## config.mk

```make
export PLATFORM = ihp-sg13g2
export DESIGN_NAME = fetch_unit
export DESIGN_NICKNAME = d
export VERILOG_FILES = /design/src/rtl/cpu_pkg.sv /design/src/rtl/fetch_unit_br_target.sv /design/src/rtl/fetch_unit.sv
export SDC_FILE = /design/constraint.sdc
export NUM_CORES = 1
export LEC_CHECK = 0
export BUFFER_PORTS_ARGS = -buffer_cell sg13g2_buf_4
export CAP_MARGIN = 20
export CELL_PAD_IN_SITES_DETAIL_PLACEMENT = 1
export CELL_PAD_IN_SITES_GLOBAL_PLACEMENT = 2
export CORE_MARGIN = 24
export CORE_UTILIZATION = 35
export CTS_BUF_LIST = sg13g2_buf_8
export DETAILED_ROUTE_END_ITERATION = 16
export PLACE_DENSITY = 0.91
export SYNTH_ARGS = -nofsm -noshare
export SYNTH_HDL_FRONTEND = slang
export SYNTH_SLANG_ARGS = --single-unit
```

## constraint.sdc

```tcl
create_clock -name clk -period 4.15 [get_ports clk]
set_input_delay 0.83 -clock clk [delete_from_list [all_inputs] [get_ports clk]]
set_output_delay 0.83 -clock clk [all_outputs]
set_load 0.005 [all_outputs]
```

## src/rtl/cpu_pkg.sv

```systemverilog
// Shared types and instruction-field constants for the LEGv8 fetch stage.
package cpu_pkg;

    typedef enum logic [1:0] {
        BOOT  = 2'd0,
        FETCH = 2'd1,
        EXEC  = 2'd2
    } fetch_state_t;

    localparam int unsigned INSTR_W   = 32;
    localparam int unsigned IMM26_MSB = 25;
    localparam int unsigned IMM26_LSB = 0;
    localparam int unsigned IMM19_MSB = 23;
    localparam int unsigned IMM19_LSB = 5;
    localparam int unsigned PC_INC    = 4;

endpackage

```

## src/rtl/fetch_unit_br_target.sv

```systemverilog
// Next-PC computation: sequential increment or PC-relative B / B.cond target.
module br_target
    import cpu_pkg::*;
#(
    parameter int unsigned ADDR_W = 64
) (
    input  logic [ADDR_W-1:0]  pc,
    input  logic [INSTR_W-1:0] instruction,
    input  logic               brtaken,
    input  logic               uncondbr,
    output logic [ADDR_W-1:0]  next_pc
);

    localparam int unsigned IMM26_W = IMM26_MSB - IMM26_LSB + 1;
    localparam int unsigned IMM19_W = IMM19_MSB - IMM19_LSB + 1;

    logic [ADDR_W-1:0] off26;
    logic [ADDR_W-1:0] off19;
    logic              unused_opcode;

    assign unused_opcode = ^instruction[INSTR_W-1:IMM26_MSB+1];

    always_comb begin
        off26 = {{(ADDR_W-IMM26_W){instruction[IMM26_MSB]}}, instruction[IMM26_MSB:IMM26_LSB]};
        off19 = {{(ADDR_W-IMM19_W){instruction[IMM19_MSB]}}, instruction[IMM19_MSB:IMM19_LSB]};
        off26 = off26 << 2;
        off19 = off19 << 2;
        // brtaken is tested first so an unknown uncondbr cannot reach pc on the fall-through path
        if (brtaken) begin
            if (uncondbr) next_pc = pc + off26;
            else          next_pc = pc + off19;
        end else begin
            next_pc = pc + ADDR_W'(PC_INC);
        end
    end

endmodule

```

## src/rtl/fetch_unit.sv

```systemverilog
// Instruction-fetch/PC stage: fetch FSM, PC and instruction registers, retire counter.
module fetch_unit
    import cpu_pkg::*;
#(
    parameter int unsigned     ADDR_W   = 64,
    parameter logic [63:0]     RESET_PC = 64'h0
) (
    input  logic               clk,
    input  logic               reset,
    input  logic               brtaken,
    input  logic               uncondbr,
    input  logic               stall,
    output logic               imem_req,
    output logic [ADDR_W-1:0]  imem_addr,
    input  logic               imem_rvalid,
    input  logic [INSTR_W-1:0] imem_rdata,
    output logic [INSTR_W-1:0] instruction,
    output logic               instr_valid,
    output logic [ADDR_W-1:0]  pc,
    output logic [31:0]        instr_count
);

    fetch_state_t      state, state_next;
    logic              load_instr;
    logic              retire;
    logic [ADDR_W-1:0] next_pc;

    br_target #(.ADDR_W(ADDR_W)) u_br_target (
        .pc          (pc),
        .instruction (instruction),
        .brtaken     (brtaken),
        .uncondbr    (uncondbr),
        .next_pc     (next_pc)
    );

    assign imem_addr = pc;

    always_ff @(posedge clk or posedge reset) begin
        if (reset) state <= BOOT;
        else       state <= state_next;
    end

    always_comb begin
        state_next  = state;
        imem_req    = 1'b0;
        instr_valid = 1'b0;
        load_instr  = 1'b0;
        retire      = 1'b0;
        unique case (state)
            BOOT: state_next = FETCH;
            FETCH: begin
                imem_req = 1'b1;
                if (imem_rvalid) begin
                    load_instr = 1'b1;
                    state_next = EXEC;
                end
            end
            EXEC: begin
                instr_valid = 1'b1;
                if (!stall) begin
                    retire     = 1'b1;
                    state_next = FETCH;
                end
            end
            default: state_next = BOOT;
        endcase
    end

    always_ff @(posedge clk or posedge reset) begin
        if (reset) begin
            pc          <= ADDR_W'(RESET_PC);
            instruction <= '0;
            instr_count <= '0;
        end else begin
            if (load_instr) instruction <= imem_rdata;
            if (retire) begin
                pc          <= next_pc;
                instr_count <= instr_count + 32'd1;
            end
        end
    end

endmodule

```

After elaboration in Yosys (flattened, before gate mapping). Cells that the tools add are included.

$add $sub $neg: 4. Multiplexer cells: 11. Reduce and logical (&&, ||, !) cells: 2. Equal/unequal tests: 4.

Operators with widths (number): $add A64 B64 Y64 (2); $mux W64 (2); $add A64 B3 Y64 const B (1); $add A32 B1 Y32 const B (1); $mux W1 (6); $pmux W2 S3 (1); $mux W2 (2); $ne A2 B2 Y1 const B (2); $eq A2 B1 Y1 const B (1); $eq A2 B2 Y1 const B (1); $logic_not A2 Y1 (1); $reduce_and A2 Y1 (1).

Input bits: 38. Word-level logic and storage cells: 25. Register bits after elaboration: 130.

Depth between registers and ports, before layout. Gate-level depths: netlist of run 1.

Word-level depth: 3. Mapped depth: 18.

By module. From an unflattened synthesis of run 1, not the netlist that was laid out.

Cell total of the unflattened synthesis: 1110. Area, all modules: 17304.8 um^2.

By module, submodules not included: fetch_unit (instances 1, area an instance 9884.8 um^2, cells each 405); br_target (instances 1, area an instance 7420.0 um^2, cells each 705).

Least setup slack after synthesis of run 1. No wires, ideal clock.

Kind: input -> register. Start: in stall. End: reg instr_count[29]. Library setup time: 123 ps. Buffers on the path: 3. Data required time: 4027 ps. Stages: 15. Path slack: 1317 ps. Arrival: 2710 ps. Cell sequence: nand2b_1 > nor4_2 > nand4_1 > nor2_2 > and4_1 > buf_2 > and4_1 > and2_2 > buf_8 > nand3_1 > nor3_2 > and2_2 > buf_8 > nand4_1 > xnor2_1.

Word-level cells in the longest chain between the ends: 2.

Ends and longest elaborated chain: start, declared (RTL line fetch_unit.sv:12) `input logic stall,`; $mux W1 (RTL line fetch_unit.sv:60) `if (!stall) begin`; $mux W1 (RTL line fetch_unit.sv:49) `unique case (state)`; end signal, assigned (RTL line fetch_unit.sv:78) `instr_count <= instr_count + 32'd1;`; end, declared (RTL line fetch_unit.sv:20) `output logic [31:0] instr_count`.

Every way passes these cells. A chain may end at the register's enable or synchronous reset.

Worst setup path after layout of run 1.
Start: in uncondbr. End: reg pc[60], in the netlist imem_addr[60].

Word-level cells in the longest chain between the ends: 2.

Ends and longest elaborated chain: start, declared (RTL line fetch_unit.sv:11) `input logic uncondbr,`; $mux W64 (RTL line fetch_unit_br_target.sv:30) `if (uncondbr) next_pc = pc + off26;`; $mux W64 (RTL line fetch_unit_br_target.sv:29) `if (brtaken) begin`; end signal, assigned (RTL line fetch_unit.sv:71) `pc <= ADDR_W'(RESET_PC);`; end signal, assigned (RTL line fetch_unit.sv:77) `pc <= next_pc;`; end, declared (RTL line fetch_unit.sv:19) `output logic [ADDR_W-1:0] pc,`.

Every way passes these cells.

==> flow_summary.yaml, run 1 <==
status:
  status: "finished with violations"
  violations: "max-fanout violations"
pwr:
  p_sw_mw: 2.20
  finalPower_mw: 6.71
  p_sw_share_pct: 32.8
  combPwrFrac_pct: 40.5
  p_int_mw: 4.51
  seqPwrFrac_pct: 40.0
  power.density_nw_per_um2: 324
  leakagePower_nw: 1670
  clkPwrFrac_pct: 19.5
  vdd_drop_max_v: 0.00577
sta:
  hold_violations: 0
  relSlewSlack_pct: 86.6
  rsz0062_at_grt: "no"
  tns_ns: 0
  drv_fanout: 1
  hold_slack_ns: 0.294
  slew_violations: 0
  setup_viol: 0
  tightest_slew_ns: 0.336
  timing.final.crit_share_pct: 80.0
  min_period_ns: 3.32
  fmax_mhz: 301
  finClkSkew_ns: 0.00923
clock_network:
  clock-sinks: 128
  post-cts-setup-buffer-count: 0
  clk_pin_slew_ns: 0.02
  cts_resized: 0
  cts_buffers: 49
  hold_buffers: 0
  cts_buffer_depth: 3
  htree_levels: 5
  cts_tree: "built"
  clockRootBuffer: "buf_8"
  clk_latency_ns: 0.31
yosys:
  synth_comb_area_leader: "simple AND/OR/NAND/NOR gates"
  synthSimpleGateAreaFrac_pct: 25.0
  synth-seq-area-share_pct: 37.3
  synth_cells: 1142
  synth_mux_area_share_pct: 7.67
  synth_flop_cell: "dfrbpq_1"
  yosys_warnings: 1
  syn_avg_cell_area_sq_um: 14.7
  synthXorXnorAreaFrac_pct: 10.8
  netlist_area_sq_um: 16800
  synth_cell_types: 39
  ys_seq_elements: 128
  synth_compound_area_share_pct: 10.5
finish:
  design_area_sq_um: 20700
  nNetsFinal: 1402
  areaGrowthSynthToFinish_pct: 23.3
  n_antenna_cell: 0
  drive_gt1_share_pct: 21.4
  stdcell_count: 1362
placed_design:
  gp_congestion: 0.537
  placed_area_sq_um: 19600
  io_buffers: 227
  dp.cells: 1313
  place_hpwl_mm: 36.7
die:
  die_w_um: 267
  core_area_sq_um: 47200
  rows: 57
  start_util_pct: 35.6
  dieArea_sq_um: 71400
  fp.dieH_um: 267
  boundaryPins: 232
  nWellTaps: 0
global_route:
  grt_use_total_pct: 8.18
  grt_max_degree: 17
  gr-total-overflow: 0
  grt_antenna_before_repair: 0
  grt_pass1_vias: 9139
  grt_pass1_wl_mm: 68.0
worst_hold_path:
  min_path_cells: 1
  hold_start: "instr_count[31]"
  hold_class: "reg2reg"
  hold_path_end: "instr_count[31]"
run:
  drv_cap: 0
critical_path:
  start_kind: "input port"
  worstSetupPathType: "in2reg"
  r2r-end: "imem_addr[62]"
  critPathCaptureType: "register"
  worstPathRequired_ns: 4.32
  worstPathArrival_ns: 3.49
  ff2ff_path_depth: 12
  worstPathMaxFanout: 8
  reg2reg_setup_slack_ns: 1.57
  timing.rr.start: "instruction[18]"
drt:
  dr.pass1.iters: 5
  routed_wl_mm: 45.2
  wl_per_cell_um: 33.2
  routed_via_density: 6.38
  drc_errors: 0
  ant_nets: 0
  vias: 8689
  drtIter0Drc: 474
## sequential cells by signal (all words and copies together), names as in the netlist
name         count
instr_count     32
state            2
instruction     32
imem_addr       62
## per-layer routing
metal	GRT usage [%]	wire (um)
Metal2	21.0	24900
Metal3	12.6	19400
Metal4	0.0239	847
Metal5	0	38
## critical path, stage by stage
cell     delay [ns]
buf_4          0.09
buf_1          0.17
buf_1          0.23
mux2_1         0.24
nand2_2        0.10
buf_1          0.16
buf_1          0.19
buf_1          0.19
buf_1          0.19
nand4_1        0.20
a21o_1         0.16
inv_1          0.06
nand2_1        0.09
o21ai_1        0.20
nand3_1        0.13
mux2_1         0.17
xnor2_1        0.08
## worst max path at each step
stage	start	endpoint	slack, ns	depth (start not counted)
after floorplan	reset	imem_addr[10]	0.92	1
after global placement	uncondbr	imem_addr[60]	0.68	17
after detailed placement	uncondbr	imem_addr[60]	0.60	17
after CTS	uncondbr	imem_addr[60]	0.90	17
after global routing	uncondbr	imem_addr[60]	0.59	17
final	uncondbr	imem_addr[60]	0.83	17
## metrics by stage
| stage | util, % | setup WS, ns |
|---|---|---|
| floorplan | - | 0.923 |
| global placement | 41.5 | 0.678 |
| detailed placement | 41.5 | 0.595 |
| CTS | 43.9 | 0.904 |
| global route | 43.9 | 0.586 |
| finish | 43.9 | 0.829 |
## power groups by stage
stage                     sequential (mW)  combinational (mW)  clock (mW)
after floorplan                      2.49                1.65           0
after global placement               2.70                2.68           0
after detailed placement             2.71                2.72           0
after CTS                            2.70                2.74        1.33
after global routing                 2.76                2.97        1.39
final                                2.69                2.72        1.31
## synthesized netlist by cell type, drive strengths merged (29+ instances only)
| cell | instances | area [sq um] |
|---|---|---|
| inv | 34 | 185 |
| a21oi | 55 | 504 |
| dfrbpq | 128 | 6270 |
| xor2 | 35 | 508 |
| mux2 | 71 | 1290 |
| nand3 | 60 | 544 |
| nor2 | 78 | 570 |
| buf | 157 | 1270 |
| nand2 | 96 | 711 |
| nor3 | 29 | 278 |
| xnor2 | 90 | 1310 |
| o21ai | 61 | 553 |
| nand4 | 34 | 370 |
## layout make-up
type	instances	area, sq um
clock buffers	49	1160
fillers	3258	26400
inverters	34	185
multi-input cells	822	9080
flip-flops and latches	128	6270
tie cells	4	29.0
repair buffers	325	4010
## cells in the final DEF (no fill, tap or decap), drive strengths merged
cell and instances:
nor3 29, mux2 71, and3 16, buf 374
inv 34, a21o 24, a22oi 22, dfrbpq 128
nor2 78, nand3b 12, nor4 23, nand3 60
nand2b 23, nor2b 11, or3 9, or4 7
or2 15, xor2 35, xnor2 90, a221oi 11
tielo 4, and2 26, o21ai 61, and4 14
nand2 96, nand4 34, a21oi 55
## cells by family after synthesis
kind of cell | Yosys count
flops | 128
other cells | 1
buf+inv | 191
compound gates | 173
xor+xnor | 125
simple gates | 453
mux | 71
No activity file was read; power rests on OpenSTA's default activity.
==> run 2, diff against run 1 <==
--- a/config.mk
+++ b/config.mk
@@ -10,10 +10,10 @@
 export CELL_PAD_IN_SITES_DETAIL_PLACEMENT = 1
 export CELL_PAD_IN_SITES_GLOBAL_PLACEMENT = 2
 export CORE_MARGIN = 24
-export CORE_UTILIZATION = 35
+export CORE_UTILIZATION = 32
 export CTS_BUF_LIST = sg13g2_buf_8
 export DETAILED_ROUTE_END_ITERATION = 16
-export PLACE_DENSITY = 0.91
+export PLACE_DENSITY = 0.88
 export SYNTH_ARGS = -nofsm -noshare
 export SYNTH_HDL_FRONTEND = slang
 export SYNTH_SLANG_ARGS = --single-unit
==> constraint.sdc (replaced) <==
create_clock -name clk -period 2.7 [get_ports clk]
set_input_delay 0.54 -clock clk [delete_from_list [all_inputs] [get_ports clk]]
set_output_delay 0.54 -clock clk [all_outputs]
set_load 0.005 [all_outputs]
==> run 2 against run 1 <==
  * The flow still finishes with violations (max-fanout violations)
  * Worst hold slack got worse by 0.0060 ns
  * First-iteration DRC count fell by 26%
  * Combinational power rose by 67%
  * Clock power rose by 53%
  * Cell area rose by 5.7%
  * Flip-flop and latch count did not move
  * Final cell count rose by 10%
  * Sequential share of layout area fell by 1.6 points
  * Power rose by 59%
  * Die area rose by 7.7%
  * Non-clock buffer count rose by 138
  * Highest routed layer unchanged
==> flow_summary.yaml, run 2 (same netlist as run 1, synthesis figures left out) <==
global_route:
  grt_pass1_wl_mm: 71.8
  grt_max_degree: 17
  gr-total-overflow: 0
  grt_use_total_pct: 8.08
  grt_pass1_vias: 9643
  grt_antenna_before_repair: 0
pwr:
  leakagePower_nw: 1830
  finalPower_mw: 10.7
  power.density_nw_per_um2: 488
  vdd_drop_max_v: 0.0127
die:
  boundaryPins: 232
  core_area_sq_um: 51100
  dieArea_sq_um: 76800
  die_w_um: 277
  fp.dieH_um: 277
  start_util_pct: 32.9
  rows: 59
  nWellTaps: 0
status:
  status: "finished with violations"
  violations: "max-fanout violations"
critical_path:
  start_kind: "input port"
  worstPathArrival_ns: 2.69
  reg2reg_setup_slack_ns: 0.31
  crit_end: "imem_addr[60]"
  r2r-end: "instr_count[29]"
  worstSetupPathType: "in2reg"
  timing.rr.start: "state[0]"
  ff2ff_path_depth: 12
  worstPathMaxFanout: 8
  critPathCaptureType: "register"
  worstPathRequired_ns: 2.87
  startpoint: "uncondbr"
clock_network:
  clock-sinks: 128
  htree_levels: 5
  clk_pin_slew_ns: 0.03
  hold_buffers: 0
  cts_buffer_depth: 3
  cts_buffers: 49
  clk_latency_ns: 0.30
  clockRootBuffer: "buf_8"
  cts_tree: "built"
sta:
  min_period_ns: 2.52
  hold_slack_ns: 0.288
  tightest_slew_ns: 0.388
  drv_fanout: 1
  setup_viol: 0
  timing.final.crit_share_pct: 93.4
  slew_violations: 0
  hold_violations: 0
  setup_ws_ns: 0.179
  relSlewSlack_pct: 84.5
  finClkSkew_ns: 0.00609
  fmax_mhz: 397
  rsz0062_at_grt: "no"
  tns_ns: 0
finish:
  n_antenna_cell: 0
  nFillCells: 3607
  design_area_sq_um: 21900
  largest_register_ffs: 62
  drive_gt1_share_pct: 21.4
  final_common_cell: "buf_4"
  areaGrowthSynthToFinish_pct: 30.3
  nNetsFinal: 1540
  final_cell_mix: "buf_4, buf_1, dfrbpq_1"
placed_design:
  place_hpwl_mm: 39.8
  gp_congestion: 0.530
  placed_area_sq_um: 20700
  place_ws_ns: -0.155
  io_buffers: 227
run:
  drv_cap: 0
drt:
  drtIter0Drc: 351
  drc_errors: 0
  wl_metal4_mm: 1.22
  routed_wl_mm: 47.9
  wl_metal3_mm: 20.5
  routed_via_density: 6.05
  wl_per_cell_um: 31.9
  wl_metal2_mm: 26.2
  dr.pass1.iters: 5
  ant_nets: 0
  vias: 9079
worst_hold_path:
  hold_class: "reg2reg"
-- run 2: changes by cell type in the layout (fill, tap and decap cells not counted), sizes merged --
cell,previous run,this run
buf,374,512
-- run 2: through the flow --
step	instances	utilization [%]
global placement	1450	40.6
finish	1500	42.9
global route	1500	42.9
floorplan	1145	-
detailed placement	1450	40.6
CTS	1499	42.9
-- run 2: how the worst min path moves through the flow --
stage	start	to	slack, ns	cells after the start
finish	instr_count[14]	instr_count[14]	0.29	1
global route	imem_addr[42]	imem_addr[42]	0.31	1
CTS	imem_addr[42]	imem_addr[42]	0.29	1
detailed placement	imem_addr[42]	imem_addr[42]	0.28	1
global placement	state[0]	state[0]	0.27	1
floorplan	state[0]	state[0]	0.25	1
-- run 2: worst max-delay path: stages --
cell,delay (ns)
buf_4,0.08
buf_8,0.09
buf_8,0.09
buf_8,0.09
mux2_1,0.15
nand2_2,0.11
buf_8,0.11
or4_1,0.18
a22oi_1,0.12
nand2b_1,0.08
a21oi_1,0.08
a21o_1,0.13
a22oi_1,0.09
buf_2,0.12
o21ai_1,0.21
nand3_1,0.14
mux2_1,0.17
xnor2_1,0.09
-- run 2: what timing repair did --
action,CTS,global route
setup buffers,0,1
resized for setup,0,1
endpoints found under the setup margin,0,5
endpoints found under the hold margin,0,0
-- run 2: routing by layer --
metal   GRT usage, %  share of wire, %
Metal2          20.4                55
Metal3          12.6                43
Metal4         0.145               2.5
Metal5             0             0.050
-- run 2: final cells by class --
| type | instances | area (sq um) | area share (%) |
|---|---|---|---|
| tie | 4 | 29.0 | 0.133 |
| sequential | 128 | 6270 | 28.6 |
| timing repair buffer | 463 | 5190 | 23.7 |
| clock buffer | 49 | 1160 | 5.28 |
| inverter | 34 | 187 | 0.853 |
| multi-input combinational | 822 | 9080 | 41.4 |
-- run 2: report_power, final --
| part | switching [mW] | internal [mW] |
|---|---|---|
| Combinational | 2.14 | 2.38 |
| Clock | 0.679 | 1.33 |
| Sequential | 0.681 | 3.47 |
==> run 3, diff against run 2 <==
--- a/config.mk
+++ b/config.mk
@@ -13,7 +13,7 @@
 export CORE_UTILIZATION = 32
 export CTS_BUF_LIST = sg13g2_buf_8
 export DETAILED_ROUTE_END_ITERATION = 16
-export PLACE_DENSITY = 0.88
+export PLACE_DENSITY = 0.83
 export SYNTH_ARGS = -nofsm -noshare
 export SYNTH_HDL_FRONTEND = slang
 export SYNTH_SLANG_ARGS = --single-unit
==> run 3 against run 2 <==
  * The flow still finishes with violations (max-fanout violations)
  * Die area unchanged
  * Sequential power is essentially flat
  * Flip-flop and latch count unchanged
  * Combinational power shrank 2%
  * Clock power about the same
  * Wire length up 0.88%
  * Utilization shrank 0.28 points
  * Fmax shrank 1.3%
  * Worst hold slack improved by 0.0061 ns
  * Worst setup slack worse by 0.034 ns
  * Critical endpoint is now imem_addr[57]
  * Largest power group unchanged
==> flow_summary.yaml, run 3 (same netlist as run 1, synthesis figures left out) <==
drt:
  wl_per_cell_um: 32.7
  vias: 9073
  routed_via_density: 6.13
  ant_nets: 0
  wl_metal3_mm: 21.5
  routed_wl_mm: 48.3
  dr.pass1.iters: 4
  wl_metal4_um: 759
  drtIter0Drc: 448
  drc_errors: 0
  wl_metal2_mm: 26.1
sta:
  hold_slack_ns: 0.294
  timing.final.crit_share_pct: 94.6
  tightest_slew_ns: 0.425
  relSlewSlack_pct: 83.1
  hold_violations: 0
  finClkSkew_ns: 0.0173
  fmax_mhz: 391
  slew_violations: 0
  min_period_ns: 2.55
  setup_viol: 0
  drv_fanout: 1
global_route:
  grt_pass1_wl_mm: 72.6
  gr-total-overflow: 0
  grt_max_degree: 17
  grt_antenna_before_repair: 0
  grt_pass1_vias: 9793
  grt_use_total_pct: 8.17
critical_path:
  timing.rr.start: "instruction[23]"
  max_stage_delay_ns: 0.28
  critPathCaptureType: "register"
  cp_num_buf_inv: 5
  cp_num_cells: 17
  worstPathArrival_ns: 2.74
  worstPathMaxFanout: 8
  worstPathRequired_ns: 2.89
  startpoint: "uncondbr"
  start_kind: "input port"
  worstSetupPathType: "in2reg"
  cp_cell_sequence: "buf_4 > buf_8 > mux2_1 > and2_1 > a221oi_1 > nor4_1 > nor3_2 > nand3_1 > a221oi_1 > nor4_2 > buf_2 > o21ai_1 > buf_4 > buf_1 > nand3_1 > o21ai_1 > xor2_1"
  ff2ff_path_depth: 15
  cpLargestDelayFamily: "simple AND/OR/NAND/NOR gates"
  cp_slowest_cell: "a221oi_1"
clock_network:
  clk_latency_ns: 0.31
  clockRootBuffer: "buf_8"
  cts_tree: "built"
  cts_buffers: 49
  clock-sinks: 128
  htree_levels: 5
  cts_buffer_depth: 3
  clk_pin_slew_ns: 0.03
  hold_buffers: 0
worst_hold_path:
  hold_start: "instr_count[14]"
  hold_class: "reg2reg"
  min_path_cells: 1
pwr:
  seqPwrFrac_pct: 39.1
  leakagePower_nw: 1840
  p_sw_share_pct: 33.2
  power.density_nw_per_um2: 490
  finalPower_mw: 10.7
  p_sw_mw: 3.54
  combPwrFrac_pct: 41.9
  vdd_drop_max_v: 0.00516
  p_int_mw: 7.12
  clkPwrFrac_pct: 19.0
die:
  dieArea_sq_um: 76800
  core_area_sq_um: 51100
  fp.dieH_um: 277
  die_w_um: 277
  boundaryPins: 232
  start_util_pct: 32.9
  rows: 59
  nWellTaps: 0
finish:
  final_common_cell: "buf_4"
  n_antenna_cell: 0
  largest_register_ffs: 62
  final_cell_mix: "buf_4, buf_1, dfrbpq_1"
  nNetsFinal: 1519
  areaGrowthSynthToFinish_pct: 29.4
  drive_gt1_share_pct: 21.9
  fin_util_pct: 42.6
placed_design:
  gp_congestion: 0.532
  place_hpwl_mm: 39.4
  io_buffers: 227
status:
  status: "finished with violations"
  violations: "max-fanout violations"
run:
  drv_cap: 0
-- run 3: path summary, 6_finish.rpt --
| kind | endpoint | slack (ns) |
|---|---|---|
| worst max-delay path | imem_addr[57] | 0.15 |
| worst min-delay path | instr_count[14] | 0.29 |
| worst max register to register | imem_addr[60] | 0.31 |
| worst min register to register | instr_count[14] | 0.29 |
| max in group asynchronous | instr_count[29] | 1.48 |
| min in group asynchronous | instruction[27] | 0.53 |
-- run 3: stage by stage --
step | cells | worst slack (ns) | area [sq um] | TNS (ns)
3_5_place_dp | 1426 | -0.116 | 20600 | -1.21
2_1_floorplan | 1145 | 0.157 | 16800 | 0
5_1_grt | 1479 | -0.0239 | 21800 | -0.0503
6_report | 1479 | 0.145 | 21800 | 0
4_1_cts | 1475 | 0.165 | 21700 | 0
3_3_place_gp | 1426 | -0.0816 | 20600 | -0.545
-- run 3: metal layers --
| layer | global-route usage, % | up-vias | share of wire, % |
|---|---|---|---|
| Metal1 | - | 4636 | - |
| Metal2 | 20.1 | 4325 | 54 |
| Metal3 | 13.1 | 112 | 44 |
| Metal4 | 0.106 | 0 | 1.6 |
| Metal5 | 0 | - | 0 |
-- run 3: power groups by stage --
stage | clock network, mW | logic, mW | registers, mW
after global routing | 2.15 | 4.88 | 4.27
after CTS | 2.05 | 4.48 | 4.18
after floorplan | 0 | 2.53 | 3.82
final | 2.03 | 4.46 | 4.17
after global placement | 0 | 4.37 | 4.18
after detailed placement | 0 | 4.45 | 4.19
-- run 3: worst register-to-register path, delay by kind of cell, from the launching register on --
kind / cells / stage delay (ns)
compound gates: 5 / 0.67
flops: 1 / 0.29
mux: 2 / 0.32
buf+inv: 3 / 0.39
simple gates: 4 / 0.52
xor+xnor: 1 / 0.08
-- run 3: final cells by class --
class,count,area [sq um]
tie,4,29.0
sequential,128,6270
multi-input combinational,822,9080
inverter,34,187
fill,3622,29300
clock buffer,49,1160
timing repair buffer,442,5040
-- run 3: repair_timing --
item,CTS,global route
endpoints found under the hold margin,0,0
setup endpoints to repair,0,7
gates resized for setup,0,2
setup buffers,0,4
